--- config.mk ---
export PLATFORM = asap7
export DESIGN_NAME = priority_resolver_flat
export DESIGN_NICKNAME = d
export VERILOG_FILES = /design/src/rtl/pic_pkg.sv /design/src/rtl/priority_resolver_if.sv /design/src/rtl/priority_resolver_encoder.sv /design/src/rtl/priority_resolver.sv /design/src/flat_wrapper.sv
export SDC_FILE = /design/constraint.sdc
export NUM_CORES = 1
export LEC_CHECK = 0
export BUFFER_PORTS_ARGS = -buffer_cell BUFx2_ASAP7_75t_R
export CELL_PAD_IN_SITES_DETAIL_PLACEMENT = 1
export CELL_PAD_IN_SITES_GLOBAL_PLACEMENT = 2
export CORE_AREA = 3 3 15.5 15.7
export CORNER = TC
export DETAILED_ROUTE_END_ITERATION = 10
export DIE_AREA = 0 0 18.5 18.7
export PLACE_DENSITY_LB_ADDON = 0.1
export SETUP_SLACK_MARGIN = 20.0
export SYNTH_ARGS = -nofsm -noshare
export SYNTH_HDL_FRONTEND = slang
export SYNTH_SLANG_ARGS = --single-unit
--- constraint.sdc ---
# times in ps, capacitances in fF
create_clock -name clk -period 810 [get_ports clk]
set_input_delay 121.5 -clock clk [delete_from_list [all_inputs] [get_ports clk]]
set_output_delay 121.5 -clock clk [all_outputs]
set_load 2 [all_outputs]
--- src/rtl/pic_pkg.sv ---
// Shared constants and bit-manipulation helpers for the 8-line priority resolver.
package pic_pkg;

  localparam int unsigned NUM_IR = 8;
  localparam int unsigned IDX_W  = 3;

  // Reported as interrupt_id when a grant pulse finds nothing eligible.
  localparam logic [IDX_W-1:0] SPURIOUS_ID = IDX_W'(7);

  function automatic logic [NUM_IR-1:0] rotate_right(input logic [NUM_IR-1:0] value,
                                                     input logic [IDX_W-1:0]  amount);
    logic [2*NUM_IR-1:0] doubled;
    doubled = {value, value} >> amount;
    return doubled[NUM_IR-1:0];
  endfunction

  function automatic logic [NUM_IR-1:0] rotate_left(input logic [NUM_IR-1:0] value,
                                                    input logic [IDX_W-1:0]  amount);
    logic [2*NUM_IR-1:0] doubled;
    doubled = {value, value} << amount;
    return doubled[2*NUM_IR-1:NUM_IR];
  endfunction

  function automatic logic [IDX_W-1:0] onehot_to_index(input logic [NUM_IR-1:0] onehot);
    logic [IDX_W-1:0] idx;
    idx = '0;
    for (int unsigned i = 0; i < NUM_IR; i++) begin
      if (onehot[i]) idx = idx | IDX_W'(i);
    end
    return idx;
  endfunction

  // Position in the current priority order: 0 is highest, i.e. level L+1.
  function automatic logic [IDX_W-1:0] priority_rank(input logic [IDX_W-1:0] idx,
                                                     input logic [IDX_W-1:0] lowest);
    return IDX_W'(idx - lowest - IDX_W'(1));
  endfunction

endpackage

--- src/rtl/priority_resolver_if.sv ---
// Request/service bus between the interrupt controller core and its resolver.
interface priority_resolver_if;
  import pic_pkg::*;

  logic [NUM_IR-1:0] ir_in;
  logic              level_edge_triggered;
  logic [NUM_IR-1:0] int_mask;
  logic [NUM_IR-1:0] eoi;
  logic [IDX_W-1:0]  priority_rotate;
  logic              latch_in_service;

  logic [NUM_IR-1:0] interrupt_request_register;
  logic [NUM_IR-1:0] in_service_register;
  logic [NUM_IR-1:0] highest_level_in_service;
  logic              interrupt_out;
  logic [IDX_W-1:0]  interrupt_id;

  modport master (
    output ir_in, level_edge_triggered, int_mask, eoi, priority_rotate, latch_in_service,
    input  interrupt_request_register, in_service_register, highest_level_in_service,
           interrupt_out, interrupt_id
  );

  modport slave (
    input  ir_in, level_edge_triggered, int_mask, eoi, priority_rotate, latch_in_service,
    output interrupt_request_register, in_service_register, highest_level_in_service,
           interrupt_out, interrupt_id
  );

endinterface

--- src/rtl/priority_resolver_encoder.sv ---
// Combinational rotating priority encoder: picks the highest-priority set request
// when level `rotation` is the lowest priority and (rotation+1) mod 8 the highest.
module rotating_priority_encoder
  import pic_pkg::*;
(
  input  logic [NUM_IR-1:0] request,
  input  logic [IDX_W-1:0]  rotation,
  output logic [NUM_IR-1:0] onehot_c,
  output logic              valid_c
);

  logic [IDX_W-1:0]  shift;
  logic [NUM_IR-1:0] rotated;
  logic [NUM_IR-1:0] lowest;

  // Rotate the top-priority line down to bit 0, isolate the lowest set bit, rotate back.
  always_comb begin
    shift    = IDX_W'(rotation + IDX_W'(1));
    rotated  = rotate_right(request, shift);
    lowest   = rotated & NUM_IR'(~rotated + NUM_IR'(1));
    onehot_c = rotate_left(lowest, shift);
    valid_c  = |request;
  end

endmodule

--- src/rtl/priority_resolver.sv ---
// Interrupt priority resolver: request capture (edge/level), masking, rotating
// priority selection, in-service tracking and the registered INT request.
module priority_resolver
  import pic_pkg::*;
(
  input  logic                clk,
  input  logic                reset,
  priority_resolver_if.slave  pic
);

  logic [NUM_IR-1:0] ir_prev;
  logic [NUM_IR-1:0] irr;
  logic [NUM_IR-1:0] isr;
  logic              int_q;
  logic [IDX_W-1:0]  id_q;

  logic [NUM_IR-1:0] edges;
  logic [NUM_IR-1:0] pending;
  logic [NUM_IR-1:0] candidate;
  logic              cand_valid;
  logic [NUM_IR-1:0] hlis;
  logic              hlis_valid;
  logic [NUM_IR-1:0] grant;
  logic [IDX_W-1:0]  cand_idx;
  logic [IDX_W-1:0]  hlis_idx;
  logic              cand_higher;
  logic              int_next;
  logic [NUM_IR-1:0] irr_next;
  logic [NUM_IR-1:0] isr_next;
  logic [IDX_W-1:0]  id_next;

  rotating_priority_encoder u_candidate (
    .request  (pending),
    .rotation (pic.priority_rotate),
    .onehot_c (candidate),
    .valid_c  (cand_valid)
  );

  rotating_priority_encoder u_in_service (
    .request  (isr),
    .rotation (pic.priority_rotate),
    .onehot_c (hlis),
    .valid_c  (hlis_valid)
  );

  always_comb begin
    edges       = pic.ir_in & ~ir_prev;
    pending     = irr & ~pic.int_mask;
    grant       = pic.latch_in_service ? candidate : '0;
    cand_idx    = onehot_to_index(candidate);
    hlis_idx    = onehot_to_index(hlis);
    cand_higher = priority_rank(cand_idx, pic.priority_rotate)
                < priority_rank(hlis_idx, pic.priority_rotate);
    int_next    = cand_valid && (!hlis_valid || cand_higher);

    // Grant clears before new edges are ORed in, so a same-cycle edge re-arms the bit.
    if (pic.level_edge_triggered) irr_next = pic.ir_in & ~grant;
    else                          irr_next = (irr & ~grant) | edges;

    // Grant set is applied after EOI clear, so set wins on a collision.
    isr_next = (isr & ~pic.eoi) | grant;

    id_next = id_q;
    if (pic.latch_in_service) id_next = cand_valid ? cand_idx : SPURIOUS_ID;
  end

  always_ff @(posedge clk) begin
    if (reset) begin
      ir_prev <= '1;
      irr     <= '0;
      isr     <= '0;
      int_q   <= 1'b0;
      id_q    <= '0;
    end else begin
      ir_prev <= pic.ir_in;
      irr     <= irr_next;
      isr     <= isr_next;
      int_q   <= int_next;
      id_q    <= id_next;
    end
  end

  assign pic.interrupt_request_register = irr;
  assign pic.in_service_register        = isr;
  assign pic.highest_level_in_service   = hlis;
  assign pic.interrupt_out              = int_q;
  assign pic.interrupt_id               = id_q;

endmodule

--- src/flat_wrapper.sv ---
// flat-port wrapper written by rule: the top's interface ports become plain ports
module priority_resolver_flat import pic_pkg::*;
  (clk, reset, pic_ir_in, pic_level_edge_triggered, pic_int_mask, pic_eoi, pic_priority_rotate, pic_latch_in_service, pic_interrupt_request_register, pic_in_service_register, pic_highest_level_in_service, pic_interrupt_out, pic_interrupt_id);
  priority_resolver_if pic_i ();
  input  logic clk;
  input  logic reset;
  input wire logic [$bits(pic_i.ir_in)-1:0] pic_ir_in;
  input wire logic [$bits(pic_i.level_edge_triggered)-1:0] pic_level_edge_triggered;
  input wire logic [$bits(pic_i.int_mask)-1:0] pic_int_mask;
  input wire logic [$bits(pic_i.eoi)-1:0] pic_eoi;
  input wire logic [$bits(pic_i.priority_rotate)-1:0] pic_priority_rotate;
  input wire logic [$bits(pic_i.latch_in_service)-1:0] pic_latch_in_service;
  output wire logic [$bits(pic_i.interrupt_request_register)-1:0] pic_interrupt_request_register;
  output wire logic [$bits(pic_i.in_service_register)-1:0] pic_in_service_register;
  output wire logic [$bits(pic_i.highest_level_in_service)-1:0] pic_highest_level_in_service;
  output wire logic [$bits(pic_i.interrupt_out)-1:0] pic_interrupt_out;
  output wire logic [$bits(pic_i.interrupt_id)-1:0] pic_interrupt_id;
  assign pic_i.ir_in = pic_ir_in;
  assign pic_i.level_edge_triggered = pic_level_edge_triggered;
  assign pic_i.int_mask = pic_int_mask;
  assign pic_i.eoi = pic_eoi;
  assign pic_i.priority_rotate = pic_priority_rotate;
  assign pic_i.latch_in_service = pic_latch_in_service;
  assign pic_interrupt_request_register = pic_i.interrupt_request_register;
  assign pic_in_service_register = pic_i.in_service_register;
  assign pic_highest_level_in_service = pic_i.highest_level_in_service;
  assign pic_interrupt_out = pic_i.interrupt_out;
  assign pic_interrupt_id = pic_i.interrupt_id;
  priority_resolver u_core (.clk(clk), .reset(reset), .pic(pic_i));
endmodule
# After elaboration in Yosys (flattened, before gate mapping)
# Index checks and enable logic that the tools add are counted.
op_classes:
  add_sub_neg: 7
  n_mul: 0
  div: 0
  magnitude_cmp: 1
  eq_ne: 0
  shift: 4
  mux: 17
  bitwise: 15
  reduce_logical: 5
ops:
  columns: ["operator", "count"]
  rows:
  - ["$and A8 B8 Y8", 7]
  - ["$not A8 Y8", 6]
  - ["$shl A16 B3 Y16", 2]
  - ["$shr A16 B3 Y8", 2]
  - ["$mux W3", 9]
  - ["$add A8 B1 Y8 const B", 2]
  - ["$mux W8", 2]
  - ["$or A8 B8 Y8", 2]
  - ["$reduce_or A8 Y1", 2]
  - ["$mux W2", 4]
  - ["$sub A3 B1 Y3 const B", 2]
  - ["$sub A3 B3 Y3", 2]
  - ["$add A3 B1 Y3 const B", 1]
  - ["$lt A3 B3 Y1", 1]
  - ["$mux W1", 2]
  - ["$logic_and A1 B1 Y1", 1]
  - ["$logic_not A1 Y1", 1]
  - ["$logic_or A1 B1 Y1", 1]
totals:
  ff_bits: 28
  latch_bits: 0
  mem_bits_rw: 0
  mem_bits_ro: 0
  inputBits: 31
  output_inout_bits: 28
  word_cells: 54
  n_memories: 0

# Logic depth before layout (Yosys ltp)
# Gate-level depths: netlist of the first run.
logic_depth:
  word_depth: 19
  mapped_depth: 19
  mapped_depth_nobuf: 15

# By module
# Synthesis of the first run repeated with hierarchy kept, for this count alone.
unflattened:
  cells_unflattened: 467
  area_unflattened_um2: 53.436
by_module_without_submodules:
  columns: ["mod", "n_inst", "cells_per_inst", "area_per_inst_um2", "seq_area_each_um2"]
  rows:
  - ["rotating_priority_encoder", 2, 153, 16.694, 0.000]
  - ["priority_resolver", 1, 161, 20.048, 8.165]

# Worst setup path before layout of the first run
# No wires, ideal clock.
synth_path:
  path_kind: "input-to-reg"
  start: "in pic_priority_rotate[0]"
  end: "reg u_core.int_q, in the netlist u_core.pic.interrupt_out"
  setup_time_ps: 21.3
  t_arrival_ps: 688.3
  required_ps: 788.7
  slack_ps: 100.4
  stages: 18
  path_cell_list: "BUFx3 > AND2x4 > XNOR2x2 > BUFx3 > NAND2x1 > AO221x1 > AOI21x1 > BUFx3 > OA31x2 > OR4x1 > NOR2x1 > FAx1 > AO21x1 > OR5x1 > AO21x1 > OA211x2 > AO21x1 > AOI221x1"
synth_via:
  elab_chain_cells: 18
  word_cells_on_any_way: 32
synth_rtl:
  columns: ["element", "line_no", "rtl"]
  rows:
  - ["start: declaration", "flat_wrapper.sv:11", "input wire logic [$bits(pic_i.priority_rotate)-1:0] pic_priority_rotate;"]
  - ["$add A3 B1 Y3", "priority_resolver_encoder.sv:18", "shift = IDX_W'(rotation + IDX_W'(1));"]
  - ["$shr A16 B3 Y8", "pic_pkg.sv:13", "doubled = {value, value} >> amount;"]
  - ["$not A8 Y8", "priority_resolver_encoder.sv:20", "lowest = rotated & NUM_IR'(~rotated + NUM_IR'(1));"]
  - ["$add A8 B1 Y8", "priority_resolver_encoder.sv:20", null]
  - ["$and A8 B8 Y8", "priority_resolver_encoder.sv:20", null]
  - ["$shl A16 B3 Y16", "pic_pkg.sv:20", "doubled = {value, value} << amount;"]
  - ["$mux W1", "pic_pkg.sv:28", "if (onehot[i]) idx = idx | IDX_W'(i);"]
  - ["$mux W2 (2 in series)", "pic_pkg.sv:28", null]
  - ["$mux W3 (4 in series)", "pic_pkg.sv:28", null]
  - ["$sub A3 B3 Y3", "pic_pkg.sv:36", "return IDX_W'(idx - lowest - IDX_W'(1));"]
  - ["$sub A3 B1 Y3", "pic_pkg.sv:36", null]
  - ["$lt A3 B3 Y1 *", "priority_resolver.sv:53", "< priority_rank(hlis_idx, pic.priority_rotate);"]
  - ["$logic_or A1 B1 Y1 *", "priority_resolver.sv:54", "int_next = cand_valid && (!hlis_valid || cand_higher);"]
  - ["$logic_and A1 B1 Y1 *", "priority_resolver.sv:54", null]
  - ["end signal: assignment", "priority_resolver.sv:78", "int_q <= int_next;"]
  - ["end: declaration", "priority_resolver.sv:14", "logic int_q;"]
# Every way passes the cells marked *; elsewhere a longest branch is shown, timed or not.
# A chain may end at the register's enable or synchronous reset.

# Final worst setup path of the first run
# Ends and elaborated chain as after synthesis.

==> results of run 1 <==
==> layout make-up <==
class                           count  area share (%)
Inverter                           30            2.11
Multi-Input combinational cell    402            71.0
Clock buffer                        3           0.493
Sequential cell                    28            13.1
Tap cell                           92            4.32
Timing Repair Buffer               72            8.96
==> cell usage after synthesis, types with 2 or more instances <==
library cell / n / area [um^2]
OA21x2: 43 / 4.39
OR3x1: 39 / 3.41
OA211x2: 36 / 4.20
OR2x2: 34 / 2.97
AND2x2: 32 / 2.80
NAND2x1: 31 / 2.71
INVx1: 30 / 1.31
DFFHQNx1: 28 / 8.16
BUFx2: 25 / 1.82
AO21x1: 24 / 2.10
AND3x1: 22 / 1.92
NOR2x1: 18 / 1.57
AO221x1: 13 / 1.90
AND4x1: 11 / 1.12
AOI21x1: 11 / 1.28
OAI22x1: 9 / 1.31
AO32x1: 7 / 0.816
BUFx3: 7 / 0.612
OAI21x1: 7 / 0.816
OR4x1: 7 / 0.714
AO211x2: 6 / 1.40
AOI211x1: 6 / 1.05
NAND3x1: 6 / 0.962
OA31x2: 6 / 1.31
AO22x1: 5 / 0.656
BUFx6f: 5 / 0.729
AOI22x1: 4 / 0.583
NOR3x1: 4 / 0.642
XNOR2x2: 4 / 0.642
AOI221x1: 3 / 0.612
XOR2x2: 3 / 0.481
AND5x1: 2 / 0.233
AO33x2: 2 / 0.292
FAx1: 2 / 0.408
OR5x1: 2 / 0.233
==> power groups by stage <==
| stage | sequential [mW] | clock, mW | combinational [mW] |
|---|---|---|---|
| floorplan | 0.0490 | 0 | 0.102 |
| global placement | 0.0498 | 0 | 0.120 |
| detailed placement | 0.0498 | 0 | 0.121 |
| CTS | 0.0481 | 0.0202 | 0.121 |
| global route | 0.0483 | 0.0214 | 0.126 |
| finish | 0.0480 | 0.0198 | 0.120 |
==> routing by layer <==
metal / part of all wire (%) / track usage (%)
M7: 0 / 0
M6: 0 / 0
M5: 3.4 / 1.53
M4: 14 / 3.63
M3: 46 / 12.1
M2: 36 / 12.4
==> registers in the layout, indices dropped and copies added (netlist names) <==
register / cells
u_core.pic.in_service_register: 8
u_core.pic.interrupt_request_register: 8
u_core.pic.interrupt_out: 1
u_core.ir_prev: 8
u_core.pic.interrupt_id: 3
==> worst register-to-register path: cells and delay by family (launching register included) <==
kind                     cells  stage delay, ps
AO/OA/AOI/OAI                9             297
adder cells (fa/ha/maj)      1              74
flip-flops                   1              79
AND/OR/NAND/NOR              5             201
==> cell families after synthesis <==
logic type,count (synthesis)
fa+ha+maj,2
buf+inv,67
simple gates,209
flops,28
xor+xnor,8
compound gates,183
==> how the worst max path moves through the flow <==
stage	slack, ps	end	cells after the start	startpoint
3_5_place_dp	-8	u_core.pic.interrupt_out	16	pic_priority_rotate[0]
6_report	59	u_core.pic.interrupt_out	16	pic_priority_rotate[0]
4_1_cts	58	u_core.pic.interrupt_out	16	pic_priority_rotate[0]
3_3_place_gp	2	u_core.pic.interrupt_out	16	pic_priority_rotate[0]
5_1_grt	33	u_core.pic.interrupt_out	16	pic_priority_rotate[0]
2_1_floorplan	100	u_core.pic.interrupt_out	18	pic_priority_rotate[0]
==> through the flow <==
stage | utilization [%] | area, um^2 | worst slack (ps) | setup TNS [ps]
2_1_floorplan | - | 56.7 | 100 | 0
3_3_place_gp | 39.9 | 61.8 | 1.95 | 0
3_5_place_dp | 39.9 | 61.8 | -7.70 | -7.70
4_1_cts | 40.1 | 62.1 | 58.2 | 0
5_1_grt | 40.1 | 62.1 | 33.2 | 0
6_report | 40.1 | 62.1 | 59.1 | 0
==> metrics, run 1 <==
post-synthesis xor/xnor area fraction 2.29%; r2r endpoint u_core.pic.interrupt_out; Cell variety after synth 38; fillers 1024; Antenna Nets Post-Route 0; global route overflow 0; post-synthesis compound-gate area fraction 40.4%; status complete, no violations; CP startpoint kind input pin; PnR Total Power 0.188 mW; CP required 854 ps; Seq pwr share 25.5%; Arr. time, crit path 795 ps; clock slew at reported path FFs 32 ps; Sequential Area 8.16 um^2; hold depth 1; Cell Pwr Density 3030 nW/um^2; sw frac 43.3%; Synth Instances 497; Area Growth Syn to Fin 9.51%; Avg Inst Size Synth 0.114 um^2; largest family of logic cells by synthesized area compound AO/OA/AOI/OAI gates; Top FF cell, synth DFFHQNx1; DR WL M3 833 um; Cell Chain, Critical Path BUFx2 -> INVx1 -> OA211x2 -> OR3x1 -> OA211x2 -> AO32x1 -> AO21x1 -> OR2x2 -> OR3x1 -> FAx1 -> AO21x1 -> OR5x1 -> AO21x1 -> OA211x2 -> AO21x1 -> AOI221x1; CTS hold repair buffers 0; share of post-route cells with drive strength above 1 45.4%; Peak VDD IR 0.648 mV; # IOs 59; max incr delay on CP 78 ps; Peak Freq 1330 MHz; Hold EP u_core.pic.interrupt_id[1]; FF-to-FF setup slack 148 ps; Worst path slowest cell OA211x2; Global Route Usage Sum 6.11%; Initial Utilization 36.6%; WL M4 245 um; most frequent cells in the layout BUFx2, OA21x2, OR3x1; Tightest Pin Transition 123 ps; CTS tree built; Comb power frac 64.0%; CP bufs+invs 2; row count 46; final wirelength 1.79 mm; antenna diode count 0; Pint 0.107 mW; net switching power 0.0814 mW; clock share of power 10.5%; drt drc 0; Period minus WS final 751 ps; Clock Latency Late Sink 57 ps; Setup-failing EPs final 0; Yosys Warn Count 1; first-pass GRT wire length 2.68 mm; cell family with most CP delay compound AO/OA/AOI/OAI gates; leak pwr 49.6 nW; PostCTS Resize Cnt 0; Final Hold Viols 0; H-tree lvl count 1; simple-gate area share of the yosys netlist 34.3%; dpl cells 624; vias per std cell 7.91; Adder-Cell Fraction of Synth Area 0.719%; period utilization 92.7%; vias after detailed routing 4957; multi-input logic area 44.1 um^2; Die W 18.5 um; RSZ-0062 raised after global routing no; CP Capture Type flip-flop; Synthesized Nets 530; Non-Filler Instances 627; M2 wire length 652 um; total CTS buffers 3; critical path fanouts, max 19; vias in the first global route 4750; Setup Buffers After CTS 0; die area 346 um^2; CTS Root Cell BUFx4; maximum buffer depth of the clock tree 2; Hold Slack 61.1 ps; Final Max Tran Viols 0; largest net degree at the start of global routing 24; Post-DP HPWL 1.49 mm; asr flop ratio synth 0%; core area 155 um^2; Relative slew margins 61.6%; critical path class in -> reg; wire per inst 2.86 um; max_cap viols 0; min-delay src u_core.pic.interrupt_id[1]; CTS sink count 28; synthesized cell area 56.7 um^2; worst r2r src u_core.pic.in_service_register[7]; Worst Clk Skew 4.82 ps; GPL Wtd Cong 0.593; sequential share of the synthesized area 14.4%; die height 18.7 um; cells on worst reg2reg path 15; DRT Pass-1 Iters 4; cell repeated most along the worst path AO21x1; IO buf count 58; Nets 570; Hold WC Path Type reg -> reg; synthesized flop and latch total 28; Starting DRT DRC Count 145; commonest non-fill, non-tap cell in the layout BUFx2
Power figures use the tool's default switching activity.
==> run 2: changes to the inputs <==
PLACE_DENSITY = 0.78   (was unset)
PLACE_DENSITY_LB_ADDON = unset   (was 0.1)
==> run 2 against run 1 <==
Via count increased by 0.38%. Power fell by 0.59%. Count of clock-buffer cells in the layout stayed put. Cell count down 0.64%. Critical path depth grew 1. Wire length shrank 3.5%. First-iteration DRC count increased by 31%. Critical endpoint unchanged.
==> metrics, run 2 (synthesis results as in run 1) <==
Hold WC Path Type reg -> reg; global route overflow 0 (unchanged); vias per std cell 7.99 (+1.0%); Seq pwr share 25.7% (+0.2 points); CTS hold repair buffers 0 (unchanged); CP Capture Type flip-flop; Relative slew margins 58.2% (-3.4 points); Setup Buffers After CTS 0 (unchanged); most frequent cells in the layout BUFx2, OA21x2, OR3x1; first-pass GRT wire length 2.60 mm (-3.1%); leak pwr 49.1 nW (-1.1%); sw frac 43.3% (about the same); M2 wire length 624 um (-4.3%); Post-DP HPWL 1.40 mm (-5.9%); dpl cells 620 (-0.64%); Final Max Tran Viols 0 (unchanged); total CTS buffers 3 (unchanged); IO buf count 58 (unchanged); WL M4 227 um (-7.3%); Antenna Nets Post-Route 0 (unchanged); CP required 854 ps (about the same); wire per inst 2.78 um (-2.9%); post-route cell area 61.7 um^2 (-0.66%); final wirelength 1.73 mm (-3.5%); # IOs 59 (unchanged); Global Route Usage Sum 5.80% (-0.31 points); period utilization 91.7% (-1.0 points); Cell Pwr Density 3030 nW/um^2 (about the same); largest net degree at the start of global routing 33 (+38%); Area Growth Syn to Fin 8.79%; Worst path slowest cell FAx1; CTS Root Cell BUFx4; CTS sink count 28 (unchanged); commonest non-fill, non-tap cell in the layout BUFx2; Fin Setup TNS 0 ps (unchanged); max_cap viols 0 (unchanged); Period minus WS final 743 ps (-8.29 ps); Arr. time, crit path 787 ps (-8 ps); Pint 0.106 mW (-0.62%); Peak Freq 1350 MHz (+1.1%); H-tree lvl count 1 (unchanged); row count 46 (unchanged); core area 155 um^2 (unchanged); final core occ 39.8% (-0.26 points); CP startpoint kind input pin; Cell Chain, Critical Path BUFx2 -> BUFx6f -> INVx1 -> OA211x2 -> OR3x1 -> OA211x2 -> AO32x1 -> AO21x1 -> OR2x2 -> OR3x1 -> FAx1 -> AO21x1 -> OR5x1 -> AO21x1 -> OA211x2 -> AO21x1 -> AOI221x1; drt drc 0 (unchanged); Tightest Pin Transition 134 ps (+10.8 ps); max layer used M5; critical path class in -> reg; die height 18.7 um (unchanged); share of post-route cells with drive strength above 1 45.0% (-0.41 points); die area 346 um^2 (unchanged); CTS tree built; Placed Instance Area 61.4 um^2 (-0.66%); Clock Latency Late Sink 58 ps (about the same); Initial Utilization 36.6% (unchanged); antenna diode count 0 (unchanged); clock slew at reported path FFs 32 ps (about the same); max incr delay on CP 75 ps (-4 ps); maximum buffer depth of the clock tree 2 (unchanged); Final Hold Viols 0 (unchanged); vias after detailed routing 4976 (+0.38%); DRT Pass-1 Iters 4 (unchanged); DR WL M3 815 um (-2.2%); critical path fanouts, max 32 (+13); status complete, no violations; Non-Filler Instances 623 (-0.64%); net switching power 0.0809 mW (-0.55%); Starting DRT DRC Count 190 (+31%); clock share of power 10.6% (about the same); Setup-failing EPs final 0 (unchanged); Nets 566 (-0.70%); fillers 1023 (-0.098%); Worst Clk Skew 4.92 ps (+0.0952 ps); cell repeated most along the worst path AO21x1; PostCTS Resize Cnt 0 (unchanged); vias in the first global route 4644 (-2.2%); GPL Wtd Cong 0.607 (+2.4%); RSZ-0062 raised after global routing no; Comb power frac 63.7% (-0.3 points); Die W 18.5 um (unchanged); Peak VDD IR 0.748 mV (+15%)
==> run 2: cell count changes in the layout (fill, tap and decap cells not counted), sizes merged <==
| cell | before | now |
|---|---|---|
| BUF | 75 | 71 |
==> run 2: power groups by stage <==
stage | logic (mW) | registers (mW) | clock network (mW)
floorplan | 0.102 | 0.0490 | 0
global placement | 0.118 | 0.0498 | 0
detailed placement | 0.119 | 0.0497 | 0
CTS | 0.120 | 0.0480 | 0.0201
global route | 0.125 | 0.0483 | 0.0214
finish | 0.119 | 0.0480 | 0.0198
==> run 2: worst max-delay path, delay by kind of cell <==
family,cells,cell delay [ps]
compound gates,9,311
simple gates,4,167
buf+inv,3,106
fa+ha+maj,1,75
==> run 2: layout make-up <==
cell class              instances  area [um^2]  share of cell area [%]
clock buffers                   3        0.306                   0.496
inverters                      30         1.31                    2.13
multi-input cells             402         44.1                    71.4
flip-flops and latches         28         8.16                    13.2
well taps                      92         2.68                    4.35
repair buffers                 68         5.16                    8.36
==> run 2: layer usage <==
layer	track usage, %	up-vias
M2	12.2	2719
M7	0	-
M4	2.81	44
M6	0	0
M3	11.7	298
M5	1.42	0
M1	-	1915
==> run 2: path summary, 6_finish.rpt <==
check,cells after the start,endpoint,startpoint,slack [ps]
worst max-delay path,17,u_core.pic.interrupt_out,pic_priority_rotate[1],67
worst min-delay path,1,u_core.pic.interrupt_id[1],u_core.pic.interrupt_id[1],61
worst max register to register,15,u_core.pic.interrupt_out,u_core.pic.in_service_register[7],152
worst min register to register,1,u_core.pic.interrupt_id[1],u_core.pic.interrupt_id[1],61
==> run 2: stage by stage <==
step	hold WS (ps)	worst slack [ps]	total power, mW
3_3_place_gp	60.4	16.3	0.168
4_1_cts	61.6	71.5	0.188
5_1_grt	65.6	41.8	0.195
6_report	61.2	67.4	0.187
2_1_floorplan	57.7	100	0.151
3_5_place_dp	60.1	5.40	0.169
==> run 3: changes to the inputs <==
REMOVE_ABC_BUFFERS = 1   (was unset)
SETUP_SLACK_MARGIN = 2.0   (was 20.0)
==> run 3 against run 2 <==
Core utilization increased by 0.26 points. Setup slack improved by 9.3 ps. Hold slack improved by 4.4 ps. Wire length decreased by 1.7%. Count of clock-buffer cells in the layout increased by 1. Clock power increased by 10%. Global-route usage decreased by 0.13 points. Critical path type unchanged. Highest routed layer unchanged. Register-to-register slack improved by 16 ps. Sequential share of layout area decreased by 0.087 points. Design area increased by 0.66%.
==> metrics, run 3 (synthesis results as in run 1) <==
WL M4 141 um (-38%); die area 346 um^2 (unchanged); Hold WC Path Type reg -> reg; multi-input logic area 44.1 um^2 (unchanged); H-tree lvl count 1 (unchanged); Global Route Usage Sum 5.68% (-0.13 points); total CTS buffers 3 (unchanged); Peak VDD IR 0.896 mV (+20%); Post-DP HPWL 1.37 mm (-2.2%); Die W 18.5 um (unchanged); Placed Instance Area 61.7 um^2 (+0.47%); Final Hold Viols 0 (unchanged); CP bufs+invs 3 (unchanged); Area Growth Syn to Fin 9.51%; Final Max Tran Viols 0 (unchanged); CP required 853 ps (-2 ps); CTS Root Cell BUFx4; max_cap viols 0 (unchanged); DRT Pass-1 Iters 5 (+1); IO buf count 58 (unchanged); status complete, no violations; row count 46 (unchanged); Period minus WS final 733 ps (-9.33 ps); most frequent cells in the layout BUFx2, OA21x2, OR3x1; maximum buffer depth of the clock tree 2 (unchanged); first-pass GRT wire length 2.58 mm (-0.46%); vias after detailed routing 4922 (-1.1%); RSZ-0062 raised after global routing no; post-route cell area 62.1 um^2 (+0.66%); final wirelength 1.70 mm (-1.7%); PostCTS Resize Cnt 0 (unchanged); die height 18.7 um (unchanged); Worst path slowest cell FAx1; critical path fanouts, max 32 (unchanged); global route overflow 0 (unchanged); Cell Chain, Critical Path BUFx2 -> BUFx6f -> INVx1 -> OA211x2 -> OAI21x1 -> OAI22x1 -> OA211x2 -> AO22x1 -> OR2x2 -> OR3x1 -> FAx1 -> AO21x1 -> OR5x1 -> AO21x1 -> OA211x2 -> AO21x1 -> AOI221x1; CTS sink count 28 (unchanged); wire per inst 2.71 um (-2.2%); share of post-route cells with drive strength above 1 45.3% (+0.31 points); Cell Pwr Density 3050 nW/um^2 (+0.63%); CTS hold repair buffers 0 (unchanged); Relative slew margins 61.6% (+3.4 points); max incr delay on CP 75 ps (about the same); Nets 568 (+0.35%); Peak Freq 1360 MHz (+1.3%); period utilization 90.5% (-1.2 points); Setup Buffers After CTS 0 (unchanged); Starting DRT DRC Count 159 (-16%); Setup-failing EPs final 0 (unchanged); vias per std cell 7.86 (-1.6%); CP Capture Type flip-flop; DR WL M3 881 um (+8.1%); Tightest Pin Transition 123 ps (-10.8 ps); core area 155 um^2 (unchanged); vias in the first global route 4754 (+2.4%); commonest non-fill, non-tap cell in the layout BUFx2; CTS tree built; antenna diode count 0 (unchanged); Initial Utilization 36.6% (unchanged); # IOs 59 (unchanged); GPL Wtd Cong 0.558 (-8.1%); CP startpoint kind input pin; M2 wire length 632 um (+1.3%); critical path class in -> reg; drt drc 0 (unchanged); PnR Total Power 0.189 mW (+1.3%); Antenna Nets Post-Route 0 (unchanged); largest net degree at the start of global routing 45 (+36%); cell family with most CP delay compound AO/OA/AOI/OAI gates; leak pwr 49.7 nW (+1.3%); clock slew at reported path FFs 30 ps (about the same); Arr. time, crit path 776 ps (-11 ps); fillers 1027 (+0.39%); final core occ 40.1% (+0.26 points); Sequential Area 8.16 um^2 (unchanged); Worst Clk Skew 3.79 ps (-1.13 ps); Fin Setup TNS 0 ps (unchanged); Clock Latency Late Sink 56 ps (-2 ps)
## run 3: cell count changes in the layout (fill, tap and decap cells not counted), sizes merged
cell	before	now
BUF	71	74
## run 3: metal layers
layer | part of all wire (%) | global-route usage, % | vias up
M2 | 37 | 11.8 | 2710
M1 | - | - | 1918
M6 | 0 | 0 | 0
M7 | 0 | 0 | -
M4 | 8.3 | 1.80 | 35
M3 | 52 | 12.7 | 259
M5 | 2.6 | 0.806 | 0
## run 3: final cells by class
class	count	share of cell area, %
Clock buffer	4	0.680
Inverter	30	2.11
Multi-Input combinational cell	402	71.0
Sequential cell	28	13.1
Tap cell	92	4.32
Timing Repair Buffer	70	8.78
## run 3: worst paths after layout
path / startpoint / end / slack [ps] / cells past startpoint
worst min-delay path: u_core.pic.interrupt_id[1] / u_core.pic.interrupt_id[1] / 66 / 1
worst max-delay path: pic_priority_rotate[1] / u_core.pic.interrupt_out / 77 / 17
worst min register to register: u_core.pic.interrupt_id[1] / u_core.pic.interrupt_id[1] / 66 / 1
worst max register to register: u_core.pic.interrupt_request_register[4] / u_core.pic.interrupt_out / 168 / 15
## run 3: worst register-to-register path: cells and delay by family, from the launching register on
| family | cells | stage delay (ps) |
|---|---|---|
| adders and majority gates | 1 | 81 |
| and+or+nand+nor | 5 | 184 |
| DFF | 1 | 70 |
| AOI/OAI and AO/OA | 9 | 297 |
## run 3: through the flow
stage / hold slack, ps / std cells / setup slack [ps]
2_1_floorplan: 57.5 / 460 / 53.1
3_3_place_gp: 65.2 / 622 / 31.7
3_5_place_dp: 64.9 / 622 / 20.3
4_1_cts: 65.5 / 626 / 82.8
5_1_grt: 68.8 / 626 / 56.8
6_report: 65.6 / 626 / 76.7
## run 3: report_power, final
group / internal [mW] / leakage [nW] / switching, mW / total [mW]
combinational: 0.0548 / 42.9 / 0.0645 / 0.119
sequential: 0.0448 / 6.29 / 0.00340 / 0.0482
clock: 0.00905 / 0.495 / 0.0128 / 0.0218
